--- config.mk ---
export PLATFORM = ihp-sg13g2
export DESIGN_NAME = pixel_array_sequencer
export DESIGN_NICKNAME = d
export VERILOG_FILES = /design/src/rtl/pixel_array_sequencer.sv
export SDC_FILE = /design/constraint.sdc
export NUM_CORES = 1
export LEC_CHECK = 0
export BUFFER_PORTS_ARGS = -buffer_cell sg13g2_buf_1
export CAP_MARGIN = 30
export CORE_ASPECT_RATIO = 1.75
export CORE_MARGIN = 24
export CORE_UTILIZATION = 45
export CTS_CLUSTER_SIZE = 5
export DETAILED_ROUTE_END_ITERATION = 8
export GPL_TIMING_DRIVEN = 0
export PLACE_DENSITY_LB_ADDON = 0.25
export SKIP_CTS_REPAIR_TIMING = 1
export SYNTH_ARGS = -nofsm -noshare
export SYNTH_HDL_FRONTEND = slang
export SYNTH_SLANG_ARGS = --single-unit
--- constraint.sdc ---
create_clock -name clk_in -period 2.4 [get_ports clk_in]
set_input_delay 0.12 -clock clk_in [delete_from_list [all_inputs] [get_ports clk_in]]
set_output_delay 0.12 -clock clk_in [all_outputs]
set_load 0.02 [all_outputs]
--- src/rtl/pixel_array_sequencer.sv ---
`default_nettype none
// ============================================================================
// Module      : pixel_array_sequencer
// Description : Runs one measurement frame per trigger: integrator reset,
//               integrate, hold, then an N_CH-channel ADC scan.  Each frame
//               is emitted as a framed byte packet on a valid/ready byte
//               interface feeding the UART transmitter.
// Revision    : 1.0 - initial multi-channel release
// ============================================================================
module pixel_array_sequencer #(
  parameter int N_CH        = 4,
  parameter int ADC_W       = 12,
  parameter int T_RESET     = 2000,
  parameter int T_HOLD      = 2000,
  parameter int T_INT_SHORT = 5000000,
  parameter int T_INT_LONG  = 50000000,
  parameter int ADC_TIMEOUT = 1000,
  parameter int CNT_W       = 32
) (
  input  logic             clk_in,
  input  logic             reset,
  input  logic             start_n,
  input  logic             cont_mode,
  input  logic             stop_n,
  input  logic             t_sel,
  output logic             reset_iv_n,
  output logic             hold_iv_n,
  output logic             d_out,
  output logic             adc_start,
  output logic [2:0]       adc_ch,
  input  logic             adc_valid,
  input  logic [ADC_W-1:0] adc_data,
  output logic             tx_valid,
  output logic [7:0]       tx_data,
  input  logic             tx_ready,
  output logic             busy,
  output logic [7:0]       frame_cnt,
  output logic             err_timeout
);

  // A phase of length T ends when the timer reaches T-1; a zero length
  // behaves like a length of one.
  localparam logic [CNT_W-1:0] C_RESET_LAST     = (T_RESET     > 1) ? CNT_W'(T_RESET - 1)     : '0;
  localparam logic [CNT_W-1:0] C_HOLD_LAST      = (T_HOLD      > 1) ? CNT_W'(T_HOLD - 1)      : '0;
  localparam logic [CNT_W-1:0] C_INT_SHORT_LAST = (T_INT_SHORT > 1) ? CNT_W'(T_INT_SHORT - 1) : '0;
  localparam logic [CNT_W-1:0] C_INT_LONG_LAST  = (T_INT_LONG  > 1) ? CNT_W'(T_INT_LONG - 1)  : '0;
  localparam logic [CNT_W-1:0] C_TIMEOUT_LAST   = (ADC_TIMEOUT > 1) ? CNT_W'(ADC_TIMEOUT - 1) : '0;
  localparam logic [2:0]       C_LAST_CH        = 3'(N_CH - 1);
  // Packet is sync byte, status byte, then two bytes per channel.
  localparam logic [4:0]       C_LAST_BYTE      = 5'(2 * N_CH + 1);

  typedef enum logic [2:0] {
    S_IDLE      = 3'd0,
    S_RESET_IV  = 3'd1,
    S_INTEGRATE = 3'd2,
    S_HOLD      = 3'd3,
    S_CONV_REQ  = 3'd4,
    S_CONV_WAIT = 3'd5,
    S_TX        = 3'd6,
    S_DONE      = 3'd7
  } state_t;

  state_t           r_state;
  logic [CNT_W-1:0] r_timer;
  logic [CNT_W-1:0] r_t_int_last;
  logic [2:0]       r_ch;
  logic [4:0]       r_byte_idx;
  logic             r_stop_req;
  logic [ADC_W-1:0] r_sample [N_CH];

  logic r_start_meta, r_start_sync, r_start_dly;
  logic r_stop_meta,  r_stop_sync;

  logic        w_start;
  logic [4:0]  w_next_idx;
  logic [7:0]  w_next_byte;
  logic [15:0] w_sample_ext [N_CH];

  // Two-flop synchronizers for the front-panel buttons plus a delay stage
  // for falling-edge detection on start.
  always_ff @(posedge clk_in or negedge reset) begin
    if (!reset) begin
      r_start_meta <= 1'b1;
      r_start_sync <= 1'b1;
      r_start_dly  <= 1'b1;
      r_stop_meta  <= 1'b1;
      r_stop_sync  <= 1'b1;
    end else begin
      r_start_meta <= start_n;
      r_start_sync <= r_start_meta;
      r_start_dly  <= r_start_sync;
      r_stop_meta  <= stop_n;
      r_stop_sync  <= r_stop_meta;
    end
  end

  assign w_start = r_start_dly & ~r_start_sync;

  generate
    for (genvar gi = 0; gi < N_CH; gi++) begin : g_ext
      assign w_sample_ext[gi] = 16'(r_sample[gi]);
    end
  endgenerate

  // Byte that follows the one currently on tx_data.
  always_comb begin
    w_next_idx  = r_byte_idx + 5'd1;
    w_next_byte = 8'h00;
    if (w_next_idx == 5'd1) begin
      w_next_byte = {frame_cnt[6:0], err_timeout};
    end
    for (int k = 0; k < N_CH; k++) begin
      if (w_next_idx == 5'(2 + 2 * k)) begin
        w_next_byte = w_sample_ext[k][15:8];
      end
      if (w_next_idx == 5'(3 + 2 * k)) begin
        w_next_byte = w_sample_ext[k][7:0];
      end
    end
  end

  // Frame sequencer; outputs are registered and updated on state entry.
  always_ff @(posedge clk_in or negedge reset) begin
    if (!reset) begin
      r_state      <= S_IDLE;
      r_timer      <= '0;
      r_t_int_last <= C_INT_SHORT_LAST;
      r_ch         <= 3'd0;
      r_byte_idx   <= 5'd0;
      r_stop_req   <= 1'b0;
      for (int k = 0; k < N_CH; k++) begin
        r_sample[k] <= '0;
      end
      reset_iv_n   <= 1'b1;
      hold_iv_n    <= 1'b1;
      d_out        <= 1'b0;
      adc_start    <= 1'b0;
      adc_ch       <= 3'd0;
      tx_valid     <= 1'b0;
      tx_data      <= 8'h00;
      busy         <= 1'b0;
      frame_cnt    <= 8'd0;
      err_timeout  <= 1'b0;
    end else begin
      r_timer   <= r_timer + CNT_W'(1);
      adc_start <= 1'b0;
      if (!r_stop_sync) begin
        r_stop_req <= 1'b1;
      end

      case (r_state)
        S_IDLE: begin
          if (w_start) begin
            r_t_int_last <= t_sel ? C_INT_LONG_LAST : C_INT_SHORT_LAST;
            err_timeout  <= 1'b0;
            r_state      <= S_RESET_IV;
            r_timer      <= '0;
            reset_iv_n   <= 1'b0;
            d_out        <= 1'b1;
            busy         <= 1'b1;
          end
        end

        S_RESET_IV: begin
          if (r_timer == C_RESET_LAST) begin
            r_state    <= S_INTEGRATE;
            r_timer    <= '0;
            reset_iv_n <= 1'b1;
            d_out      <= 1'b0;
          end
        end

        S_INTEGRATE: begin
          if (r_timer == r_t_int_last) begin
            r_state   <= S_HOLD;
            r_timer   <= '0;
            hold_iv_n <= 1'b0;
            d_out     <= 1'b1;
          end
        end

        S_HOLD: begin
          if (r_timer == C_HOLD_LAST) begin
            r_ch      <= 3'd0;
            adc_ch    <= 3'd0;
            adc_start <= 1'b1;
            r_state   <= S_CONV_REQ;
            r_timer   <= '0;
          end
        end

        S_CONV_REQ: begin
          r_state <= S_CONV_WAIT;
          r_timer <= '0;
        end

        S_CONV_WAIT: begin
          if (adc_valid || (r_timer == C_TIMEOUT_LAST)) begin
            // A missing conversion is recorded as all-ones and flagged.
            for (int k = 0; k < N_CH; k++) begin
              if (r_ch == 3'(k)) begin
                r_sample[k] <= adc_valid ? adc_data : '1;
              end
            end
            if (!adc_valid) begin
              err_timeout <= 1'b1;
            end
            r_timer <= '0;
            if (r_ch == C_LAST_CH) begin
              hold_iv_n  <= 1'b1;
              d_out      <= 1'b0;
              r_byte_idx <= 5'd0;
              tx_valid   <= 1'b1;
              tx_data    <= 8'hA5;
              r_state    <= S_TX;
            end else begin
              r_ch      <= r_ch + 3'd1;
              adc_ch    <= r_ch + 3'd1;
              adc_start <= 1'b1;
              r_state   <= S_CONV_REQ;
            end
          end
        end

        S_TX: begin
          if (tx_ready) begin
            if (r_byte_idx == C_LAST_BYTE) begin
              tx_valid <= 1'b0;
              r_state  <= S_DONE;
              r_timer  <= '0;
            end else begin
              r_byte_idx <= w_next_idx;
              tx_data    <= w_next_byte;
            end
          end
        end

        S_DONE: begin
          frame_cnt <= frame_cnt + 8'd1;
          r_timer   <= '0;
          if (cont_mode && !r_stop_req) begin
            r_t_int_last <= t_sel ? C_INT_LONG_LAST : C_INT_SHORT_LAST;
            r_state      <= S_RESET_IV;
            reset_iv_n   <= 1'b0;
            d_out        <= 1'b1;
          end else begin
            r_state    <= S_IDLE;
            busy       <= 1'b0;
            r_stop_req <= 1'b0;
          end
        end

        default: begin
          r_state <= S_IDLE;
          busy    <= 1'b0;
        end
      endcase
    end
  end

endmodule
`default_nettype wire

==> results_dict.tcl, run 1 <==
set metrics [dict create \
    grt_pass1_wl_mm 36.22 \
    busiest_layer "Metal2" \
    fp.dieW_um 166.9 \
    layout.cells.most_common "dfrbpq_1" \
    postSynthRegisterBits 122 \
    fp.dieH_um 256.1 \
    postRouteAntennaNets 0 \
    dieArea_sq_um 42750 \
    clock-sinks 122 \
    vias 5153 \
    cp.arrival_ns 2.38 \
    synth_flop_cell "dfrbpq_1" \
    synth_warnings 1 \
    metal4_usage 0.006506 \
    rsz0062_at_grt "no" \
    status "complete, but fails checks" \
    core_area_sq_um 24200 \
    grt-ovfl-total 0 \
    gp_congestion 0.5058 \
    cpMaxStageDelayCell "buf_1" \
    min_period_ns 2.141 \
    crit_chain "buf_4, and3_2, nand3_1, nor4_2, o21ai_1, nor3_2, buf_8, buf_1, mux2_1" \
    p_leak_nw 760.4 \
    grt_pass1_vias 5080 \
    yosysTopAreaCellShare 0.5366 \
    nets 780 \
    antenna_found_initial 0 \
    min_path_type "input pin to flip-flop" \
    fin_worst_hold_slack_ns 0.06884 \
    row_count 54 \
    synthTopCellsByArea "dfrbpq_1, mux2_1, a22oi_1" \
    ys_types 36 \
    critical_path.top_delay_family "simple AND/OR/NAND/NOR gates" \
    mappedNetlistArea_sq_um 11140 \
    max-vdd-ir-drop_v 0.007939 \
    syn_inst 618 \
    path_buf_inv 3 \
    worst_setup_path_end_kind "flip-flop" \
    synth_fp_nets 638 \
    use_metal2 0.2099 \
    clk_path_buf_depth 3 \
    period_share 0.8920 \
    metal3_usage 0.09654 \
    dr.pass1.iters 4 \
    hold_violations 0 \
    post_drt_wl_per_cell_um 30.41 \
    path_class "flip-flop to flip-flop" \
    area_growth_pct 19.89 \
    drtIter0Drc 301 \
    slowest_delay_ns 0.28 \
    maxSlewViolCount 0 \
    relSlewSlack 0.7312 \
    finalWirelength_mm 23.23 \
    htreeDepth 5 \
    maxCapViolations 0 \
    tightest_slew_ns 0.6740 \
    clock_latency_ns 0.36 \
    fin_util 0.5518 \
    pwr_density_cell_nw_per_um2 457.7 \
    clk_pin_slew_ns 0.02 \
    grt_max_degree 17 \
    final.setup.tns_ns 0 \
    stdcell_count 764 \
    gr-usage-all-layers 0.07463 \
    n_tap_cell 0 \
    n_antenna_cell 0 \
    layout_common_cells "dfrbpq_1, buf_1, inv_1" \
    drive_above_1_share 0.09293 \
    yosys.area.top_type "dfrbpq_1" \
    place_hpwl_mm 17.97 \
    syn_area_per_cell_sq_um 18.02 \
    ys_seq_area_frac 0.5366 \
    start_util 0.4603 \
    violations "max-fanout violations" \
    setup_violations 0 \
    required_ns 2.64 \
    vias_per_cell 6.745 \
    io_pins 46 \
    cts_root_buf "buf_8" \
    cts-buffers-inserted 49 \
    start_kind "flip-flop" \
    fmax_mhz 467.1 \
    placed_cells 707 \
    tritoncts "done" \
    drc 0 \
    clock_skew_ns 0.008454 \
    numPortBuffers 44 \
    cp_max_fo 8 \
    drv_fanout 1 \
]
[layer usage]
layer   share of wire  wire length, um
Metal4          0.073             1686
Metal5              0                0
Metal2           0.56            12920
Metal3           0.37             8625
[flip-flops by register name (all words and copies together), names as in the netlist, 2 cells and up]
signal and flops:
r_t_int_last 2, r_byte_idx 5, r_ch 3, r_timer 32
frame_cnt 8, r_sample 48, tx_data 8, r_state 3
[kinds of logic (layout without fill, tap and decap cells)]
group / Yosys count / count (layout) / share of synthesized area
compound gates: 109 / 109 / 0.09941
xor+xnor: 39 / 39 / 0.05083
buf+inv: 86 / 232 / 0.05604
flops: 122 / 122 / 0.5366
mux: 46 / 46 / 0.07527
simple gates: 216 / 216 / 0.1818
[stage by stage]
stage / area (sq um) / power [mW] / setup WS, ns
floorplan: 11140 / 3.177 / 0.8860
global placement: 11460 / 3.338 / -0.8669
detailed placement: 11780 / 3.369 / 0.2411
CTS: 13320 / 6.125 / 0.2152
global route: 13350 / 6.301 / 0.08205
finish: 13350 / 6.112 / 0.2593
[synthesized netlist by cell type (9+ instances only)]
library cell,instances
nand2b_1,26
and3_1,10
xnor2_1,14
inv_1,46
nor2b_1,9
and2_1,13
nand2_1,31
nand3_1,29
nor3_1,13
xor2_1,25
o21ai_1,23
nor2_1,41
a22oi_1,39
buf_1,29
mux2_1,44
dfrbpq_1,122
nand4_1,12
a21oi_1,37
[worst reg2reg max path, delay by kind of cell, from the launching register on]
family	cells	stage delay [ns]
AND/OR/NAND/NOR	4	0.85
AO/OA/AOI/OAI	1	0.25
buffers and inverters	3	0.51
flip-flops	1	0.17
multiplexers	1	0.24
[worst paths after layout]
kind / start / end / slack [ns] / cells after the start
worst min-delay path: adc_data[11] / r_sample[23]$_DFFE_PN0P_ / 0.07 / 3
worst min register to register: r_start_meta$_DFF_PN1_ / r_start_sync$_DFF_PN1_ / 0.19 / 0
worst max register to register: r_timer[7]$_DFF_PN0_ / r_sample[17]$_DFFE_PN0P_ / 0.26 / 9
min in group asynchronous: reset / tx_data[6]$_DFFE_PN0P_ / 0.15 / 2
worst max-delay path: r_timer[7]$_DFF_PN0_ / r_sample[17]$_DFFE_PN0P_ / 0.26 / 9
max in group asynchronous: reset / r_timer[25]$_DFF_PN0_ / 1.56 / 5
[power breakdown]
group          switching, mW  internal, mW  total [mW]
registers             0.0446          2.82        2.86
clock network          0.774          1.98        2.75
logic                  0.326         0.171       0.496
[cell type report]
class	count	area, sq um
clock inverter	6	32.66
inverter	46	250.4
buffer	40	373.8
timing repair buffer	91	678.6
sequential	122	5977
fill	1319	10850
clock buffer	49	1504
multi-input combinational	410	4538
Power figures use the tool's default switching activity.
==> run 2, diff against run 1 <==
--- a/config.mk
+++ b/config.mk
@@ -6,9 +6,9 @@
 export NUM_CORES = 1
 export LEC_CHECK = 0
-export BUFFER_PORTS_ARGS = -buffer_cell sg13g2_buf_1
+export BUFFER_PORTS_ARGS = -buffer_cell sg13g2_buf_2
 export CAP_MARGIN = 30
 export CORE_ASPECT_RATIO = 1.75
 export CORE_MARGIN = 24
-export CORE_UTILIZATION = 45
+export CORE_UTILIZATION = 64
 export CTS_CLUSTER_SIZE = 5
 export DETAILED_ROUTE_END_ITERATION = 8
==> constraint.sdc (replaced) <==
create_clock -name clk_in -period 2.4 [get_ports clk_in]
set_input_delay 0.12 -clock clk_in [delete_from_list [all_inputs] [get_ports clk_in]]
set_output_delay 0.12 -clock clk_in [all_outputs]
set_load 0.1 [all_outputs]
==> run 2 against run 1 <==
The run still ends with max-fanout violations unresolved. Core utilization increased by 24 points. Critical path depth decreased by 1. Clock power about the same. Wire length increased by 4.5%. Power increased by 0.88%. First-iteration DRC count increased by 42%. Highest routed layer unchanged.
==> results_dict.tcl, run 2 (synthesis results as in run 1) <==
set metrics [dict create \
    clk_pin_slew_ns 0.02 \
    grt-ovfl-total 0 \
    violations "max-fanout violations" \
    fp.dieW_um 147.7 \
    placed_cells 705 \
    fmax_mhz 468.0 \
    tritoncts "done" \
    busiest_layer "Metal2" \
    dr.pass1.iters 5 \
    numPortBuffers 44 \
    metal4_usage 0.02078 \
    antenna_found_initial 0 \
    cts_root_buf "buf_8" \
    start_kind "flip-flop" \
    place_area_sq_um 11850 \
    worst_setup_path_end_kind "flip-flop" \
    gp_congestion 0.5165 \
    fin_util 0.7940 \
    place_hpwl_mm 18.07 \
    timing.rr.start "r_timer[28]$_DFF_PN0_" \
    pwr_density_cell_nw_per_um2 459.5 \
    reg_top3 "r_sample: 48 flops, r_timer: 32 flops" \
    relSlewSlack 0.7121 \
    row_count 45 \
    vias 5450 \
    postRouteAntennaNets 0 \
    area_growth_pct 20.48 \
    start_util 0.6590 \
    n_tap_cell 0 \
    htreeDepth 5 \
    clock_skew_ns 0.005784 \
    drc 0 \
    worstHoldStart "adc_data[7]" \
    n_antenna_cell 0 \
    cp.arrival_ns 2.38 \
    cts-buffers-inserted 49 \
    vias_per_cell 7.152 \
    grt_pass1_vias 5222 \
    final.setup.tns_ns 0 \
    min_path_type "input pin to flip-flop" \
    hold_violations 0 \
    cp_max_fo 8 \
    nets 778 \
    clock-sinks 122 \
    grt_max_degree 17 \
    path_class "flip-flop to flip-flop" \
    drv_fanout 1 \
    p_leak_nw 334.0 \
    maxSlewViolCount 0 \
    fp.dieH_um 222.5 \
    grt_pass1_wl_mm 37.71 \
    stdcell_count 762 \
    worstSetupStartpoint "r_timer[28]$_DFF_PN0_" \
    largest_register "r_sample" \
    gr-usage-all-layers 0.1040 \
    maxCapViolations 0 \
    post_drt_wl_per_cell_um 31.87 \
    metal3_usage 0.1216 \
    drive_above_1_share 0.1509 \
    period_share 0.8903 \
    required_ns 2.64 \
    drtIter0Drc 426 \
    use_metal2 0.2982 \
    clk_path_buf_depth 3 \
    dieArea_sq_um 32870 \
    layout.cells.most_common "dfrbpq_1" \
    largest_reg_flops 48 \
    io_pins 46 \
    min_period_ns 2.137 \
    finalWirelength_mm 24.28 \
    layout_common_cells "dfrbpq_1, buf_1, inv_1" \
    core_area_sq_um 16900 \
    tightest_slew_ns 0.7218 \
    max-vdd-ir-drop_v 0.008832 \
    rsz0062_at_grt "no" \
    clock_latency_ns 0.36 \
    setup_violations 0 \
    status "complete, but fails checks" \
    final_area_sq_um 13420 \
]
run 2: final timing paths:
path / to / slack [ns] / cells past startpoint
setup / recovery: r_sample[30]$_DFFE_PN0P_ / 0.26 / 8
hold / removal: r_sample[19]$_DFFE_PN0P_ / 0.06 / 3
setup reg to reg: r_sample[30]$_DFFE_PN0P_ / 0.26 / 8
hold reg to reg: r_stop_sync$_DFF_PN1_ / 0.19 / 0
max in group asynchronous: r_stop_sync$_DFF_PN1_ / 1.33 / 6
min in group asynchronous: r_sample[39]$_DFFE_PN0P_ / 0.23 / 3
run 2: critical path: stages (launching register included):
cell	delay [ns]
dfrbpq_1	0.21
nor4_1	0.20
nand2_1	0.20
nor4_2	0.25
o21ai_1	0.23
nor4_2	0.26
buf_8	0.15
buf_1	0.27
mux2_1	0.23
run 2: stage by stage:
step	hold WS [ns]	setup WS, ns	power, mW
2_1_floorplan	0.1708	0.8343	3.206
3_3_place_gp	0.1846	0.5403	3.349
3_5_place_dp	0.1842	0.2364	3.404
4_1_cts	-0.1547	0.2286	6.165
5_1_grt	0.04283	0.08721	6.351
6_report	0.05844	0.2632	6.166
run 2: layout make-up:
| class | instances | area, sq um |
|---|---|---|
| fillers | 597 | 3482 |
| flip-flops and latches | 122 | 5977 |
| multi-input cells | 410 | 4538 |
| inverters | 46 | 250.4 |
| plain buffers | 40 | 373.8 |
| repair buffers | 89 | 743.9 |
| clock buffers | 49 | 1504 |
| clock inverters | 6 | 32.66 |
run 2: report_power, final:
| group | internal, mW | total, mW | switching [mW] |
|---|---|---|---|
| sequential | 2.82 | 2.87 | 0.0500 |
| clock | 1.98 | 2.77 | 0.787 |
| combinational | 0.175 | 0.531 | 0.356 |
run 2: per-layer routing:
layer / up-vias / wire [um] / part of all wire
Metal1: 2532 / - / -
Metal4: 0 / 3198 / 0.13
Metal2: 2517 / 12810 / 0.53
Metal3: 401 / 8277 / 0.34
Metal5: - / 0 / 0
==> run 3, diff against run 2 <==
- CORE_UTILIZATION: 64 -> 40
==> run 3 against run 2 <==
The flow still finishes with violations (max-fanout violations). Hold slack about the same. Final cell count up 0.13%. Register-to-register slack got worse by 0.04 ns. Flip-flop and latch count is the same. Largest power group unchanged. Combinational power hardly changed. Clock-buffer cell count is the same. Clock skew up 0.0041 ns. Clock power hardly changed. Cell area about the same. Setup slack worse by 0.039 ns. Via count is 5.9% lower. Critical endpoint is now r_sample[34]$_DFFE_PN0P_.
==> results_dict.tcl, run 3 (synthesis results as in run 1) <==
set metrics [dict create \
    setup_violations 0 \
    clk_path_buf_depth 3 \
    largest_reg_flops 48 \
    grt_max_degree 17 \
    hold_path_end "r_sample[19]$_DFFE_PN0P_" \
    drv_fanout 1 \
    min_period_ns 2.176 \
    min_path_type "input pin to flip-flop" \
    drive_above_1_share 0.1507 \
    cts-buffers-inserted 49 \
    multi_input_area_sq_um 4538 \
    timing.rr.start "r_timer[15]$_DFF_PN0_" \
    gp_congestion 0.5081 \
    violations "max-fanout violations" \
    area_growth_pct 20.54 \
    busiest_layer "Metal2" \
    tightest_slew_ns 0.6826 \
    finalWirelength_mm 23.38 \
    hold_path_depth 3 \
    fin_util 0.4955 \
    metal4_usage 0.0009432 \
    worst_setup_path_end_kind "flip-flop" \
    cp_max_fo 8 \
    grt-ovfl-total 0 \
    layout.cells.most_common "dfrbpq_1" \
    relSlewSlack 0.7278 \
    n_tap_cell 0 \
    dr.pass1.iters 5 \
    regArea_sq_um 5977 \
    place_hpwl_mm 18.10 \
    dieArea_sq_um 46800 \
    clk_pin_slew_ns 0.02 \
    cts_root_buf "buf_8" \
    n_antenna_cell 0 \
    hold_violations 0 \
    worstHoldStart "adc_data[7]" \
    path_class "flip-flop to flip-flop" \
    crit_chain "buf_8, nor4_2, nand3_1, nor4_2, o21ai_1, nor4_2, buf_8, buf_1, mux2_1" \
    required_ns 2.63 \
    postRouteAntennaNets 0 \
    largest_register "r_sample" \
    rsz0062_at_grt "no" \
    timing.reg2reg.worst_path_depth 9 \
    crit_path_frequent_cell "nor4_2" \
    status "complete, but fails checks" \
    nets 779 \
    vias 5126 \
    cpMaxStageDelayCell "nor4_2" \
    clock_latency_ns 0.36 \
    gr-usage-all-layers 0.06801 \
    max-vdd-ir-drop_v 0.01375 \
    drtIter0Drc 267 \
    post_drt_wl_per_cell_um 30.64 \
    period_share 0.9066 \
    fmax_mhz 459.6 \
    start_kind "flip-flop" \
    fp.dieH_um 268.8 \
    maxSlewViolCount 0 \
    cp.arrival_ns 2.41 \
    reg_top3 "r_sample: 48 flops, r_timer: 32 flops" \
    grt_pass1_wl_mm 36.26 \
    fp.dieW_um 174.1 \
    slowest_delay_ns 0.27 \
    use_metal2 0.1925 \
    placed_cells 706 \
    clock_skew_ns 0.009888 \
    numPortBuffers 44 \
    pwr_density_cell_nw_per_um2 457.9 \
    stdcell_count 763 \
    p_leak_nw 939.7 \
    metal3_usage 0.09025 \
    maxCapViolations 0 \
    io_pins 46 \
    vias_per_cell 6.718 \
    antenna_found_initial 0 \
    final.setup.tns_ns 0 \
    worstReg2RegEnd "r_sample[34]$_DFFE_PN0P_" \
    row_count 57 \
    start_util 0.4111 \
    fillCellCount 1544 \
    clock-sinks 122 \
    drc 0 \
    core_area_sq_um 27100 \
    tritoncts "done" \
    r2r_slack_ns 0.22 \
    grt_pass1_vias 5051 \
    htreeDepth 5 \
    layout_common_cells "dfrbpq_1, buf_1, inv_1" \
]
[run 3: how the worst max path moves through the flow]
| stage | startpoint | to | slack (ns) | depth (start not counted) |
|---|---|---|---|---|
| floorplan | r_ch[1]$_DFFE_PN0P_ | tx_data[0]$_DFFE_PN0P_ | 0.83 | 7 |
| global placement | reset | r_sample[31]$_DFFE_PN0P_ | 0.52 | 1 |
| detailed placement | r_timer[15]$_DFF_PN0_ | r_sample[30]$_DFFE_PN0P_ | 0.22 | 9 |
| CTS | r_timer[15]$_DFF_PN0_ | r_sample[34]$_DFFE_PN0P_ | 0.20 | 9 |
| global route | r_timer[28]$_DFF_PN0_ | r_sample[34]$_DFFE_PN0P_ | 0.03 | 8 |
| finish | r_timer[15]$_DFF_PN0_ | r_sample[34]$_DFFE_PN0P_ | 0.22 | 9 |
[run 3: power by group]
part,switching [mW],total [mW],internal [mW]
Sequential,0.0454,2.86,2.82
Clock,0.777,2.76,1.98
Combinational,0.352,0.528,0.175
Total,1.17,6.15,4.97
[run 3: cell type report]
| class | count | area share |
|---|---|---|
| sequential | 122 | 0.4451 |
| multi-input combinational | 410 | 0.3380 |
| clock buffer | 49 | 0.1120 |
| timing repair buffer | 90 | 0.05595 |
| buffer | 40 | 0.02784 |
| inverter | 46 | 0.01865 |
| clock inverter | 6 | 0.002432 |
[run 3: metal layers]
layer | vias up | wire (um)
Metal5 | - | 21
Metal4 | 2 | 1305
Metal3 | 215 | 8903
Metal2 | 2375 | 13150
Metal1 | 2534 | -
[run 3: critical path, delay by kind of cell (launching register included)]
| kind | cells | cell delay (ns) |
|---|---|---|
| compound gates | 1 | 0.24 |
| buf+inv | 3 | 0.49 |
| flops | 1 | 0.18 |
| mux | 1 | 0.23 |
| simple gates | 4 | 0.90 |
[run 3: stage by stage]
step           worst slack [ns]  hold slack (ns)  area, sq um  power, mW
6_report                 0.2241          0.05874        13430      6.148
5_1_grt                 0.03383          0.04962        13430      6.338
4_1_cts                  0.1966          -0.1489        13390      6.171
3_5_place_dp             0.2216           0.1842        11860      3.405
3_3_place_gp             0.5190           0.1861        11540      3.362
2_1_floorplan            0.8343           0.1708        11140      3.206
